### src/rtl/muldiv_arbiter.sv
// Round-robin arbiter sharing one RV32M muldiv unit between NREQ requesters.
// Divide-by-zero and signed overflow are answered locally without starting the unit.
module muldiv_arbiter #(
  parameter int unsigned NREQ    = 2,
  parameter int unsigned TIMEOUT = 64
) (
  input  logic                 clk,
  input  logic                 rst_n,
  input  logic [NREQ-1:0]      req_valid,
  output logic [NREQ-1:0]      req_ready,
  input  logic [NREQ*3-1:0]    req_op,
  input  logic [NREQ*32-1:0]   req_a,
  input  logic [NREQ*32-1:0]   req_b,
  output logic [NREQ-1:0]      rsp_valid,
  input  logic [NREQ-1:0]      rsp_ready,
  output logic [31:0]          rsp_result,
  output logic                 rsp_err,
  output logic                 md_start,
  output logic [2:0]           md_op,
  output logic [31:0]          md_a,
  output logic [31:0]          md_b,
  input  logic [31:0]          md_result,
  input  logic                 md_done,
  input  logic                 md_busy
);

  localparam int unsigned PW = $clog2(NREQ);
  localparam int unsigned CW = $clog2(TIMEOUT) + 1;

  localparam logic [2:0] IDLE  = 3'd0;
  localparam logic [2:0] START = 3'd1;
  localparam logic [2:0] WAIT  = 3'd2;
  localparam logic [2:0] FAST  = 3'd3;
  localparam logic [2:0] RESP  = 3'd4;

  localparam logic [2:0] OP_DIV = 3'd4;
  localparam logic [2:0] OP_REM = 3'd6;

  logic [2:0]    state_q, state_d;
  logic [PW-1:0] rr_ptr_q, rr_ptr_d;
  logic [PW-1:0] owner_q, owner_d;
  logic [PW-1:0] grant_idx;
  logic          grant_any;
  logic [CW-1:0] cnt_q, cnt_d;
  logic [31:0]   result_q, result_d;
  logic          err_q, err_d;
  logic [2:0]    op_q, op_d;
  logic [31:0]   a_q, a_d, b_q, b_d;
  logic [2:0]    sel_op;
  logic [31:0]   sel_a, sel_b;
  logic          fast_sel;

  // First valid requester at or after rr_ptr, wrapping around.
  always_comb begin
    grant_any = 1'b0;
    grant_idx = '0;
    for (int unsigned k = 0; k < NREQ; k++) begin
      if (!grant_any && req_valid[PW'((32'(rr_ptr_q) + k) % NREQ)]) begin
        grant_any = 1'b1;
        grant_idx = PW'((32'(rr_ptr_q) + k) % NREQ);
      end
    end
  end

  always_comb begin
    sel_op = req_op[2:0];
    sel_a  = req_a[31:0];
    sel_b  = req_b[31:0];
    for (int unsigned i = 0; i < NREQ; i++) begin
      if (grant_idx == PW'(i)) begin
        sel_op = req_op[3*i +: 3];
        sel_a  = req_a[32*i +: 32];
        sel_b  = req_b[32*i +: 32];
      end
    end
  end

  assign fast_sel = (sel_op[2] && (sel_b == 32'h0)) ||
                    (((sel_op == OP_DIV) || (sel_op == OP_REM)) &&
                     (sel_a == 32'h8000_0000) && (sel_b == 32'hFFFF_FFFF));

  always_comb begin
    req_ready = '0;
    if ((state_q == IDLE) && grant_any) begin
      req_ready[grant_idx] = 1'b1;
    end
  end

  always_comb begin
    rsp_valid = '0;
    if (state_q == RESP) begin
      rsp_valid[owner_q] = 1'b1;
    end
  end

  always_comb begin
    state_d  = state_q;
    rr_ptr_d = rr_ptr_q;
    owner_d  = owner_q;
    cnt_d    = cnt_q;
    result_d = result_q;
    err_d    = err_q;
    op_d     = op_q;
    a_d      = a_q;
    b_d      = b_q;
    md_start = 1'b0;
    case (state_q)
      IDLE: begin
        if (grant_any) begin
          owner_d  = grant_idx;
          op_d     = sel_op;
          a_d      = sel_a;
          b_d      = sel_b;
          rr_ptr_d = PW'((32'(grant_idx) + 32'd1) % NREQ);
          state_d  = fast_sel ? FAST : START;
        end
      end
      START: begin
        if (!md_busy) begin
          md_start = 1'b1;
          cnt_d    = '0;
          state_d  = WAIT;
        end
      end
      WAIT: begin
        cnt_d = cnt_q + 1'b1;
        if (md_done) begin
          result_d = md_result;
          err_d    = 1'b0;
          state_d  = RESP;
        end else if (cnt_d == CW'(TIMEOUT - 1)) begin
          result_d = 32'h0;
          err_d    = 1'b1;
          state_d  = RESP;
        end
      end
      FAST: begin
        err_d = 1'b0;
        // op[1] separates REM/REMU from DIV/DIVU.
        if (b_q == 32'h0) begin
          result_d = op_q[1] ? a_q : 32'hFFFF_FFFF;
        end else begin
          result_d = op_q[1] ? 32'h0 : 32'h8000_0000;
        end
        state_d = RESP;
      end
      RESP: begin
        if (rsp_ready[owner_q]) begin
          state_d = IDLE;
        end
      end
      default: state_d = IDLE;
    endcase
  end

  always_ff @(posedge clk) begin
    if (!rst_n) begin
      state_q  <= IDLE;
      rr_ptr_q <= '0;
      owner_q  <= '0;
      cnt_q    <= '0;
      result_q <= '0;
      err_q    <= 1'b0;
      op_q     <= '0;
      a_q      <= '0;
      b_q      <= '0;
    end else begin
      state_q  <= state_d;
      rr_ptr_q <= rr_ptr_d;
      owner_q  <= owner_d;
      cnt_q    <= cnt_d;
      result_q <= result_d;
      err_q    <= err_d;
      op_q     <= op_d;
      a_q      <= a_d;
      b_q      <= b_d;
    end
  end

  assign rsp_result = result_q;
  assign rsp_err    = err_q;
  assign md_op      = op_q;
  assign md_a       = a_q;
  assign md_b       = b_q;

endmodule

### config.mk
export PLATFORM = asap7
export DESIGN_NAME = muldiv_arbiter
export DESIGN_NICKNAME = d
export VERILOG_FILES = /design/src/rtl/muldiv_arbiter.sv
export SDC_FILE = /design/constraint.sdc
export NUM_CORES = 1
export LEC_CHECK = 0
export ABC_AREA = 1
export BUFFER_PORTS_ARGS = -buffer_cell BUFx2_ASAP7_75t_R
export CAP_MARGIN = 0
export CORE_ASPECT_RATIO = 1.1
export CORE_MARGIN = 3
export CORE_UTILIZATION = 55
export CORNER = BC
export DETAILED_ROUTE_END_ITERATION = 7
export GPL_TIMING_DRIVEN = 0
export PLACE_DENSITY = 0.86
export SLEW_MARGIN = 15
export SYNTH_ARGS = -nofsm -noshare
export SYNTH_HDL_FRONTEND = slang
export SYNTH_SLANG_ARGS = --single-unit
export TNS_END_PERCENT = 5
### constraint.sdc
# times in ps, capacitances in fF
create_clock -name clk -period 420 [get_ports clk]
set_input_delay 42 -clock clk [delete_from_list [all_inputs] [get_ports clk]]
set_output_delay 42 -clock clk [all_outputs]
set_load 0.5 [all_outputs]
==> impl_results.md, run 1 <==
* Area of the core at 192 um^2
* Die boundary width at 19.4 um
* Max_slew headroom at 77.6%
* Worst-case clock skew at 5.51 ps
* Hold crit path type: input port to flop
* Total power at 2.03 mW
* Number of global-route vias before repair at 8753
* Synthesized area at 109 um^2
* Status: completed
* Post-DP HPWL at a little over 3000 um
* Crit path DAT at 255 ps
* Final Slew Violations at 0
* Clock sinks at about 110
* Layout area overhead at 24.1%
* Synth unique cells at 26
* Final Wtd Congestion at roughly 0.60
* Hold_ws at 5.73 ps
* Most frequent cells in the layout: 338 x BUFx2, 221 x INVx1, 112 x OA21x2, 112 x DFFHQNx1, 101 x NAND2x1
* Detailed Route WL at 3600 um
* CP Capture Type: output port
* Grt ovf at 0
* Die Area at a little over 400 um^2
* Worst vdd ir at between 0.004 and 0.005 V
* Worst path max stage delay at 50 ps
* Top cell type's share of synthesized area at 29.9%
* Root buf cell: BUFx4
* Crit-path max FO at 10
* Crit path kind: flop to output port
* Startpoint Class: flop
* Routed wl M3 at 1500 um
* R2R Path End: state_q[1]
* FF-to-FF path depth at 12
* Hold bufs inserted after CTS at 0
* Final setup TNS at 0 ps
* Crit path required time at about 380 ps
* R2r setup slk at 154 ps
* Power Density at 15000 mW/mm^2
* Num rows at 53
* ANT nets after route at 0
* DR pass1 iterations at 4
* FMAX at 3360 MHz
* RSZ-0062 raised after global routing: false
* Total of max-cap violations at 0
* Actual slew at the worst max-slew pin at 71.6 ps
* Die Y at 20.8 um
* Worst path slowest cell: DFFHQNx1
* Worst skew pair latency at 54 ps
* Fin crit period at ~300 ps
* Drt wl/cell at 2.60 um
* Filler cell count at approximately 1100
* Commonest non-fill, non-tap cell in the layout: BUFx2
* Register area share after synthesis at 29.9%
* Dominant cell type by area after synthesis: DFFHQNx1
* Critical path origin: rr_ptr_q
* Fin. Hold Viols at 0
* Clock slew at reported path FFs at 25 ps
* Syn avg cell area at 0.111 um^2
* Post_cts resized at 0
* IO Port Bufs at 278
* Synth Net Count at 1159
* Worst Setup EP: req_ready[0]
* Antenna diode count at 0
* Vias per cell at 6.91
* Final Setup Violations at 0
* Share of post-route cells with drive strength above 1 at around two fifths
* Leak pwr at between 70 and 80 nW
* M4 wire len at 667 um
* DRC Markers at 0
* Largest net degree at the start of global routing at 20
* M2 Routed Length at about 1100 um
* Post-CTS setup buffers at 0
* Via Count at 9571
* Drt initial violations at 185
* First-pass GRT wire length at between 5000 and 6000 um
* # H-tree levels at 3
* Fin crit share at 70.8%
* Syn Inst Count at 985
* Reg-to-Reg Start: rr_ptr_q
* Total GRT Usage at 10.3%
* Synth warn at 1
* Yosys reg bits at 112
* I/O pins at 279
* Maximum root-to-sink buffer count at 2
* Worst path cell trace: NAND2x2, NAND2x2, BUFx3, BUFx2, AND2x2, BUFx2
* Nets at 1448
* Initial Util at 57.1%
* CTS tree: done
* Num CTS Buffers at 9
* Synth area leaders: DFFHQNx1 30%, OA21x2 10%, INVx1 8.8%, NAND2x1 8.1%, NAND3x1 7.5%
critical path, delay by kind of cell, from the launching register on:
kind | cells | cell delay, ps
AND/OR/NAND/NOR | 3 | 70
buffers and inverters | 3 | 75
flip-flops | 1 | 50
final cells by class:
| type | instances | area [um^2] | area share (%) |
|---|---|---|---|
| Buffer | 63 | 4.64 | 3.42 |
| Clock buffer | 13 | 2.26 | 1.66 |
| Clock inverter | 3 | 0.787 | 0.580 |
| Inverter | 221 | 9.67 | 7.12 |
| Multi-Input combinational cell | 589 | 62.4 | 46.0 |
| Sequential cell | 112 | 32.7 | 24.1 |
| Tap cell | 106 | 3.09 | 2.28 |
| Timing Repair Buffer | 278 | 20.3 | 14.9 |
state kept, by name, summed over array words and instances (netlist names):
register and count:
md_a 32, rsp_err 1, rsp_result 32, owner_q 1, md_op 3, state_q 3
rr_ptr_q 1, md_b 32, cnt_q 7
cell families after synthesis:
group	Yosys count	share of synthesized area, %
AO/OA/AOI/OAI	335	32.8
buffers and inverters	284	13.1
AND/OR/NAND/NOR	253	24.1
flip-flops	112	29.9
XOR/XNOR	1	0.147
routing by layer:
| metal | GRT usage (%) | vias up | share of wire, % |
|---|---|---|---|
| M7 | 0 | - | 0 |
| M5 | 5.01 | 0 | 8.2 |
| M1 | - | 3733 | - |
| M2 | 19.5 | 4879 | 32 |
| M4 | 8.03 | 179 | 19 |
| M6 | 0 | 0 | 0 |
| M3 | 18.6 | 780 | 42 |
how the worst min path moves through the flow:
stage                    from        to  slack (ps)  cells after the start
finish              req_op[5]  md_op[2]           6                      3
global route        req_a[28]  md_a[28]           4                      3
floorplan            md_a[31]  md_a[31]          44                      2
CTS                 req_a[31]  md_a[31]           5                      3
detailed placement   md_a[31]  md_a[31]          46                      2
global placement      md_b[3]   md_b[3]          45                      2
report_power, final:
group	internal (mW)	total, mW	switching [mW]
Combinational	0.462	1.01	0.543
Clock	0.155	0.308	0.153
Sequential	0.634	0.718	0.0845
Total	1.25	2.03	0.780
through the flow:
stage,instances,setup slack [ps],cell area (um^2),utilization (%)
6_report,1385,123,136,70.8
5_1_grt,1385,115,136,70.8
4_1_cts,1385,124,136,70.8
3_5_place_dp,1369,145,133,69.2
3_3_place_gp,1369,145,133,69.2
2_1_floorplan,985,189,109,-
synth_stat cells:
library cell,instances
NAND3x1,51
OR3x1,2
OAI22x1,33
INVx1,221
OA211x2,15
AND4x1,7
AO32x1,2
BUFx3,3
AND2x2,19
AND3x1,9
NAND2x1,101
AO22x1,1
OR5x1,4
BUFx2,60
OAI21x1,44
NOR3x1,2
DFFHQNx1,112
XOR2x2,1
AOI21x1,38
NAND2x2,2
OA21x2,112
OR2x2,1
AOI211x1,1
AO21x1,89
NOR2x1,54
OR4x1,1
No activity file was read; power rests on OpenSTA's default activity.
==> inputs of run 2 (changes only) <==
ABC_AREA = 0   (was 1)
CORE_UTILIZATION = 52   (was 55)
PLACE_DENSITY = 0.83   (was 0.86)
clock period = 280 ps   (was 420 ps; I/O delays follow)
==> impl_results.md, run 2 <==
* Largest net degree at the start of global routing at 20 (unchanged)
* FF-to-FF path depth at 9 (was 12)
* Critical path origin: rr_ptr_q (unchanged)
* Syn Inst Count at 839 (was 985)
* Initial Util at 53.5% (was 57.1%)
* Synthesized area at 97.7 um^2 (was 109 um^2)
* Dominant cell type by area after synthesis: DFFHQNx1 (unchanged)
* DRC Markers at 0 (unchanged)
* Hold_ws at 6.35 ps (was 5.73 ps)
* Max_slew headroom at 82.6% (was 77.6%)
* Nets at 1305 (was 1448)
* DR pass1 iterations at 6 (was 4)
* Actual slew at the worst max-slew pin at 55.6 ps (was 71.6 ps)
* Worst path cell trace: AO21x1, BUFx3, BUFx2, BUFx2, AND2x2, BUFx2 (was NAND2x2, NAND2x2, BUFx3, BUFx2, AND2x2, BUFx2)
* R2R Path End: md_b[10] (was state_q[1])
* RSZ-0062 raised after global routing: false (unchanged)
* Synth area leaders: DFFHQNx1 33%, OA211x2 12%, AO21x1 6.8%, AND3x1 6.7%, OR2x2 6.1% (was DFFHQNx1 30%, OA21x2 10%, INVx1 8.8%, NAND2x1 8.1%, NAND3x1 7.5%)
* Detailed Route WL at 3680 um (was 3600 um)
* CTS tree: done (unchanged)
* Via Count at 9606 (was 9571)
* Final Setup Violations at 0 (unchanged)
* Final Slew Violations at 0 (unchanged)
* Main synth FF type: DFFHQNx1 (unchanged)
* First-pass GRT wire length at 5110 um (was 5150 um)
* Power Density at 16700 mW/mm^2 (was 15000 mW/mm^2)
* Crit path DAT at 244 ps (was 255 ps)
* Fin. Hold Viols at 0 (unchanged)
* Status: completed (unchanged)
* Fin crit period at ~270 ps
* Worst skew pair latency at 55 ps (was 54 ps)
* Yosys reg bits at 112 (unchanged)
* Area of the core at 183 um^2 (was 192 um^2)
* Post-DP HPWL at 3150 um (was 3090 um)
* Worst-case clock skew at 6.14 ps (was 5.51 ps)
* Maximum root-to-sink buffer count at 2 (unchanged)
* Total GRT Usage at 10.9% (was 10.3%)
* Num rows at 52 (was 53)
* Synth warn at 1 (unchanged)
* Layout area overhead at 27.0% (was 24.1%)
* Worst path max stage delay at 55 ps (was 50 ps)
* Syn avg cell area at 0.117 um^2 (was 0.111 um^2)
* Async SR Flop Fraction at 0% (unchanged)
* Count leader, synth: INVx1 (unchanged)
* Synth unique cells at 34 (was 26)
* Design area at 124 um^2 (was 136 um^2)
* Total of max-cap violations at 0 (unchanged)
* Die boundary width at 19.1 um (was 19.4 um)
* Drt wl/cell at 2.96 um (was 2.60 um)
* Crit path kind: flop to output port (unchanged)
* Leak pwr at 79.7 nW (was 79.0 nW)
* Antenna diode count at 0 (unchanged)
* Reg-to-Reg Start: owner_q (was rr_ptr_q)
* Number of global-route vias before repair at 8404 (was 8753)
* # H-tree levels at 3 (unchanged)
* Most common library cells after synthesis: 124 x INVx1, 112 x DFFHQNx1, 101 x OA211x2 (was 221 x INVx1, 112 x DFFHQNx1, 112 x OA21x2)
* Root buf cell: BUFx4 (unchanged)
* Commonest non-fill, non-tap cell in the layout: BUFx2 (unchanged)
* Worst Setup EP: req_ready[0] (unchanged)
* Final Wtd Congestion at 0.604 (was 0.596)
* Clock sinks at 112 (unchanged)
* Startpoint Class: flop (unchanged)
* Die Area at 389 um^2 (was 404 um^2)
* Top cell type's share of synthesized area at 33.4% (was 29.9%)
* Synth Net Count at 1013 (was 1159)
* Crit path required time at 252 ps (was 378 ps)
* I/O pins at 279 (unchanged)
* Post-CTS setup buffers at 0 (unchanged)
* Crit-path max FO at 10 (unchanged)
* Share of post-route cells with drive strength above 1 at 50.8% (was 39.6%)
* Register area share after synthesis at 33.4% (was 29.9%)
* R2r setup slk at 39 ps (was 154 ps)
* Most common cell on crit path: BUFx2
* Filler cell count at 1055 (was 1074)
* Drt initial violations at 312 (was 185)
* Clock slew at reported path FFs at 24 ps (was 25 ps)
* Fin crit share at 97.3%
* Placed Area at 121 um^2 (was 133 um^2)
* Final setup TNS at 0 ps (unchanged)
* Die Y at 20.4 um (was 20.8 um)
* ANT nets after route at 0 (unchanged)
* Most frequent cells in the layout: 339 x BUFx2, 124 x INVx1, 111 x DFFHQNx1 (was 338 x BUFx2, 221 x INVx1, 112 x OA21x2, 112 x DFFHQNx1, 101 x NAND2x1)
* IO Port Bufs at 277 (was 278)
* Worst path slowest cell: DFFHQNx2 (was DFFHQNx1)
* CP Capture Type: output port (unchanged)
* Total power at 2.08 mW (was 2.03 mW)
* Worst vdd ir at 0.00500 V (was 0.00416 V)
* Num CTS Buffers at 9 (unchanged)
* Hold crit path type: input port to flop (unchanged)
* Vias per cell at 7.75 (was 6.91)
* Grt ovf at 0 (unchanged)
* FMAX at 3670 MHz
==> run 2: cell types whose count changed after synthesis, moves of 15 or more <==
cell | before | now
INVx1 | 221 | 124
OA211x2 | 15 | 101
OA21x2 | 112 | 20
NOR2x1 | 54 | 8
NAND2x1 | 101 | 43
NAND3x1 | 51 | 0
OR2x2 | 1 | 68
AO221x1 | 0 | 31
AOI21x1 | 38 | 4
OAI22x1 | 33 | 2
AND3x1 | 9 | 75
OAI21x1 | 44 | 2
OR4x1 | 1 | 16
==> run 2: timing repair <==
action                                  in CTS  in global routing
resized for setup                            0                  1
endpoints found under the setup margin       0                  2
hold buffers                                 1                  3
endpoints found under the hold margin        1                  2
==> run 2: where the power goes <==
part           internal [mW]  total (mW)  switching [mW]
Clock                  0.210       0.438           0.228
Sequential             0.763       0.824          0.0606
Combinational          0.442       0.817           0.376
==> run 2: logic make-up (layout without fill, tap and decap cells) <==
logic type	after synthesis	count (layout)	synth area share (%)
AND/OR/NAND/NOR	288	288	27.4
AO/OA/AOI/OAI	246	246	28.2
buffers and inverters	193	490	11.1
flip-flops	112	112	33.4
==> run 2: cell type report <==
class	instances	area (um^2)	share of cell area [%]
buffer	68	5.31	4.27
sequential	112	32.7	26.3
clock buffer	12	2.03	1.63
clock inverter	4	0.846	0.681
inverter	125	5.50	4.43
tap	104	3.03	2.44
multi-input combinational	534	54.3	43.7
timing repair buffer	281	20.5	16.5
==> run 2: worst min path at each step <==
| stage | startpoint | end | slack [ps] | cells past startpoint |
|---|---|---|---|---|
| 6_report | md_done | rsp_err | 6 | 4 |
| 5_1_grt | md_busy | state_q[0] | 3 | 3 |
| 3_3_place_gp | rsp_result[0] | rsp_result[0] | 51 | 2 |
| 2_1_floorplan | req_op[1] | md_op[1] | 45 | 2 |
| 4_1_cts | req_op[1] | md_op[1] | 0.08 | 3 |
| 3_5_place_dp | md_op[2] | md_op[2] | 51 | 2 |
==> run 2: worst max-delay path, delay by kind of cell, from the launching register on <==
family	cells	cell delay, ps
buffers and inverters	4	90
flip-flops	1	55
AND/OR/NAND/NOR	1	21
AO/OA/AOI/OAI	1	21
==> run 2: per-layer routing <==
metal  global-route usage, %  vias up  wire, um
M1                         -     3574         -
M2                      20.4     4946      1120
M3                      18.8      918      1480
M4                      8.72      161       725
M5                      6.19        7       341
M6                         0        0         2
M7                         0        -         0
==> run 2: metrics by stage <==
stage	std cells	util [%]	setup slack, ps
after floorplan	839	-	54.7
after global placement	1220	66.2	39.7
after detailed placement	1220	66.2	38.8
after CTS	1237	67.8	8.47
after global routing	1240	67.9	0.0950
final	1240	67.9	7.58
==> inputs of run 3 (changes only) <==
CORE_ASPECT_RATIO = 1.75   (was 1.1)
HOLD_SLACK_MARGIN = 8.0   (was not set)
==> impl_results.md, run 3 (synthesis gave the netlist of run 2 again) <==
* Die Area at 395 um^2 (was 389 um^2)
* Number of global-route vias before repair at 8586 (was 8404)
* Final setup TNS at 0 ps (unchanged)
* Die Y at 24.1 um (was 20.4 um)
* Pint at 1.37 mW (was 1.41 mW)
* Nets at 1309 (was 1305)
* Final Slew Violations at 0 (unchanged)
* Design area at 125 um^2 (was 124 um^2)
* Hold crit path type: input port to flop (unchanged)
* Maximum root-to-sink buffer count at 2 (unchanged)
* Num CTS Buffers at 9 (unchanged)
* Crit-path max FO at 10 (unchanged)
* I/O pins at 279 (unchanged)
* Most frequent cells in the layout: 341 x BUFx2, 124 x INVx1, 111 x DFFHQNx1 (was 339 x BUFx2, 124 x INVx1, 111 x DFFHQNx1)
* Crit path kind: flop to output port (unchanged)
* Largest net degree at the start of global routing at 20 (unchanged)
* Clock slew at reported path FFs at 29 ps (was 24 ps)
* Final Wtd Congestion at 0.635 (was 0.604)
* Status: completed (unchanged)
* Register area at 32.7 um^2 (unchanged)
* Crit path required time at 252 ps (about the same)
* Leak pwr at 79.6 nW (was 79.7 nW)
* Power Density at 16300 mW/mm^2 (was 16700 mW/mm^2)
* Drt initial violations at 245 (was 312)
* Crit path DAT at 243 ps (was 244 ps)
* Commonest non-fill, non-tap cell in the layout: BUFx2 (unchanged)
* Area of the core at 184 um^2 (was 183 um^2)
* Detailed Route WL at 3740 um (was 3680 um)
* Clock sinks at 112 (unchanged)
* Total GRT Usage at 10.8% (was 10.9%)
* RSZ-0062 raised after global routing: false (unchanged)
* Final Setup Violations at 0 (unchanged)
* Actual slew at the worst max-slew pin at 52.5 ps (was 55.6 ps)
* Startpoint Class: flop (unchanged)
* Most common cell on crit path: BUFx2 (unchanged)
* Worst path max stage delay at 53 ps (was 55 ps)
* # H-tree levels at 3 (unchanged)
* Multi-input gate area at 54.3 um^2 (unchanged)
* Net Sw Power at 0.669 mW (was 0.665 mW)
* CP Capture Type: output port (unchanged)
* Placed Area at 122 um^2 (was 121 um^2)
* Root buf cell: BUFx4 (unchanged)
* Via Count at 9463 (was 9606)
* IO Port Bufs at 277 (unchanged)
* DRC Markers at 0 (unchanged)
* Antenna diode count at 0 (unchanged)
* Sw Ratio at 32.7% (was 32.0%)
* Fin. Hold Viols at 0 (unchanged)
* Post-DP HPWL at 3250 um (was 3150 um)
* Max_slew headroom at 83.6% (was 82.6%)
* Worst-case clock skew at 6.20 ps (was 6.14 ps)
* Share of post-route cells with drive strength above 1 at 51.0% (was 50.8%)
* Initial Util at 53.2% (was 53.5%)
* Filler cell count at 1106 (was 1055)
* Grt ovf at 0 (unchanged)
* ANT nets after route at 0 (unchanged)
* Worst path slowest cell: DFFHQNx2 (unchanged)
* Worst skew pair latency at 54 ps (was 55 ps)
* Die boundary width at 16.4 um (was 19.1 um)
* Drt wl/cell at 2.94 um (was 2.96 um)
* Clk pwr share at 19.1% (was 21.1%)
* Reg power frac at 40.3% (was 39.6%)
* Worst vdd ir at 0.00724 V (was 0.00500 V)
* Gate power share at 40.5% (was 39.3%)
* Worst path cell trace: AO21x1, BUFx3, BUFx2, BUFx2, AND2x2, BUFx2 (unchanged)
* Layout area overhead at 27.8% (was 27.0%)
* FMAX at 3700 MHz (was 3670 MHz)
* Fin crit share at 96.6% (was 97.3%)
* Vias per cell at 7.44 (was 7.75)
* Total of max-cap violations at 0 (unchanged)
* Num rows at 66 (was 52)
* Fin crit period at 271 ps (was 272 ps)
* CTS tree: done (unchanged)
* DR pass1 iterations at 7 (was 6)
* First-pass GRT wire length at 5200 um (was 5110 um)
-- run 3: cell types whose count changed in the layout (fill, tap and decap cells not counted) --
cell / before / now
INVx3: 2 / 3
BUFx24: 2 / 1
BUFx2: 339 / 341
BUFx3: 8 / 10
INVx6: 0 / 1
INVx5: 1 / 0
-- run 3: final cells by class --
class	instances	area share, %
clock inverters	5	0.747
repair buffers	285	16.7
inverters	125	4.40
flip-flops and latches	112	26.2
plain buffers	68	4.25
well taps	132	3.08
multi-input cells	534	43.4
clock buffers	11	1.27
-- run 3: worst paths after layout --
check	slack, ps	depth (start not counted)	from	endpoint
max	9	6	rr_ptr_q	req_ready[0]
max reg2reg	32	8	state_q[2]	md_a[28]
min	11	3	md_result[17]	rsp_result[17]
min reg2reg	52	2	rsp_result[12]	rsp_result[12]
-- run 3: timing repair --
item | 4_1_cts | 5_1_grt
endpoints found under the hold margin | 25 | 0
setup buffers | 0 | 2
gates resized for setup | 0 | 1
hold buffers | 6 | 0
setup endpoints to repair | 0 | 2
-- run 3: worst max-delay path, delay by kind of cell, from the launching register on --
kind,cells,cell delay [ps]
AOI/OAI and AO/OA,1,20
buffers and inverters,4,92
DFF,1,53
and+or+nand+nor,1,22
-- run 3: metal layers --
| metal | GRT usage, % | wire length (um) | part of all wire [%] | up-vias |
|---|---|---|---|---|
| M3 | 21.1 | 1690 | 45 | 865 |
| M5 | 5.70 | 315 | 8.4 | 0 |
| M4 | 8.72 | 708 | 19 | 189 |
| M7 | 0 | 0 | 0 | - |
| M1 | - | - | - | 3582 |
| M2 | 17.7 | 1020 | 27 | 4827 |
| M6 | 0 | 0 | 0 | 0 |
-- run 3: stage by stage --
step | worst slack (ps) | util, % | instances | hold slack [ps] | total power, mW
6_report | 9.44 | 68.0 | 1272 | 11.4 | 2.04
4_1_cts | 4.62 | 67.9 | 1270 | 10.0 | 2.04
5_1_grt | 1.75 | 68.0 | 1272 | 9.11 | 2.10
2_1_floorplan | 54.7 | - | 839 | 45.4 | 1.40
3_3_place_gp | 38.1 | 66.3 | 1248 | 51.2 | 1.66
3_5_place_dp | 35.9 | 66.3 | 1248 | 51.3 | 1.67
-- run 3: power groups by stage --
stage | Sequential (mW) | Combinational [mW] | Clock (mW)
floorplan | 0.839 | 0.556 | 0
finish | 0.823 | 0.828 | 0.390
CTS | 0.824 | 0.826 | 0.390
detailed placement | 0.849 | 0.821 | 0
global route | 0.829 | 0.865 | 0.406
global placement | 0.847 | 0.817 | 0
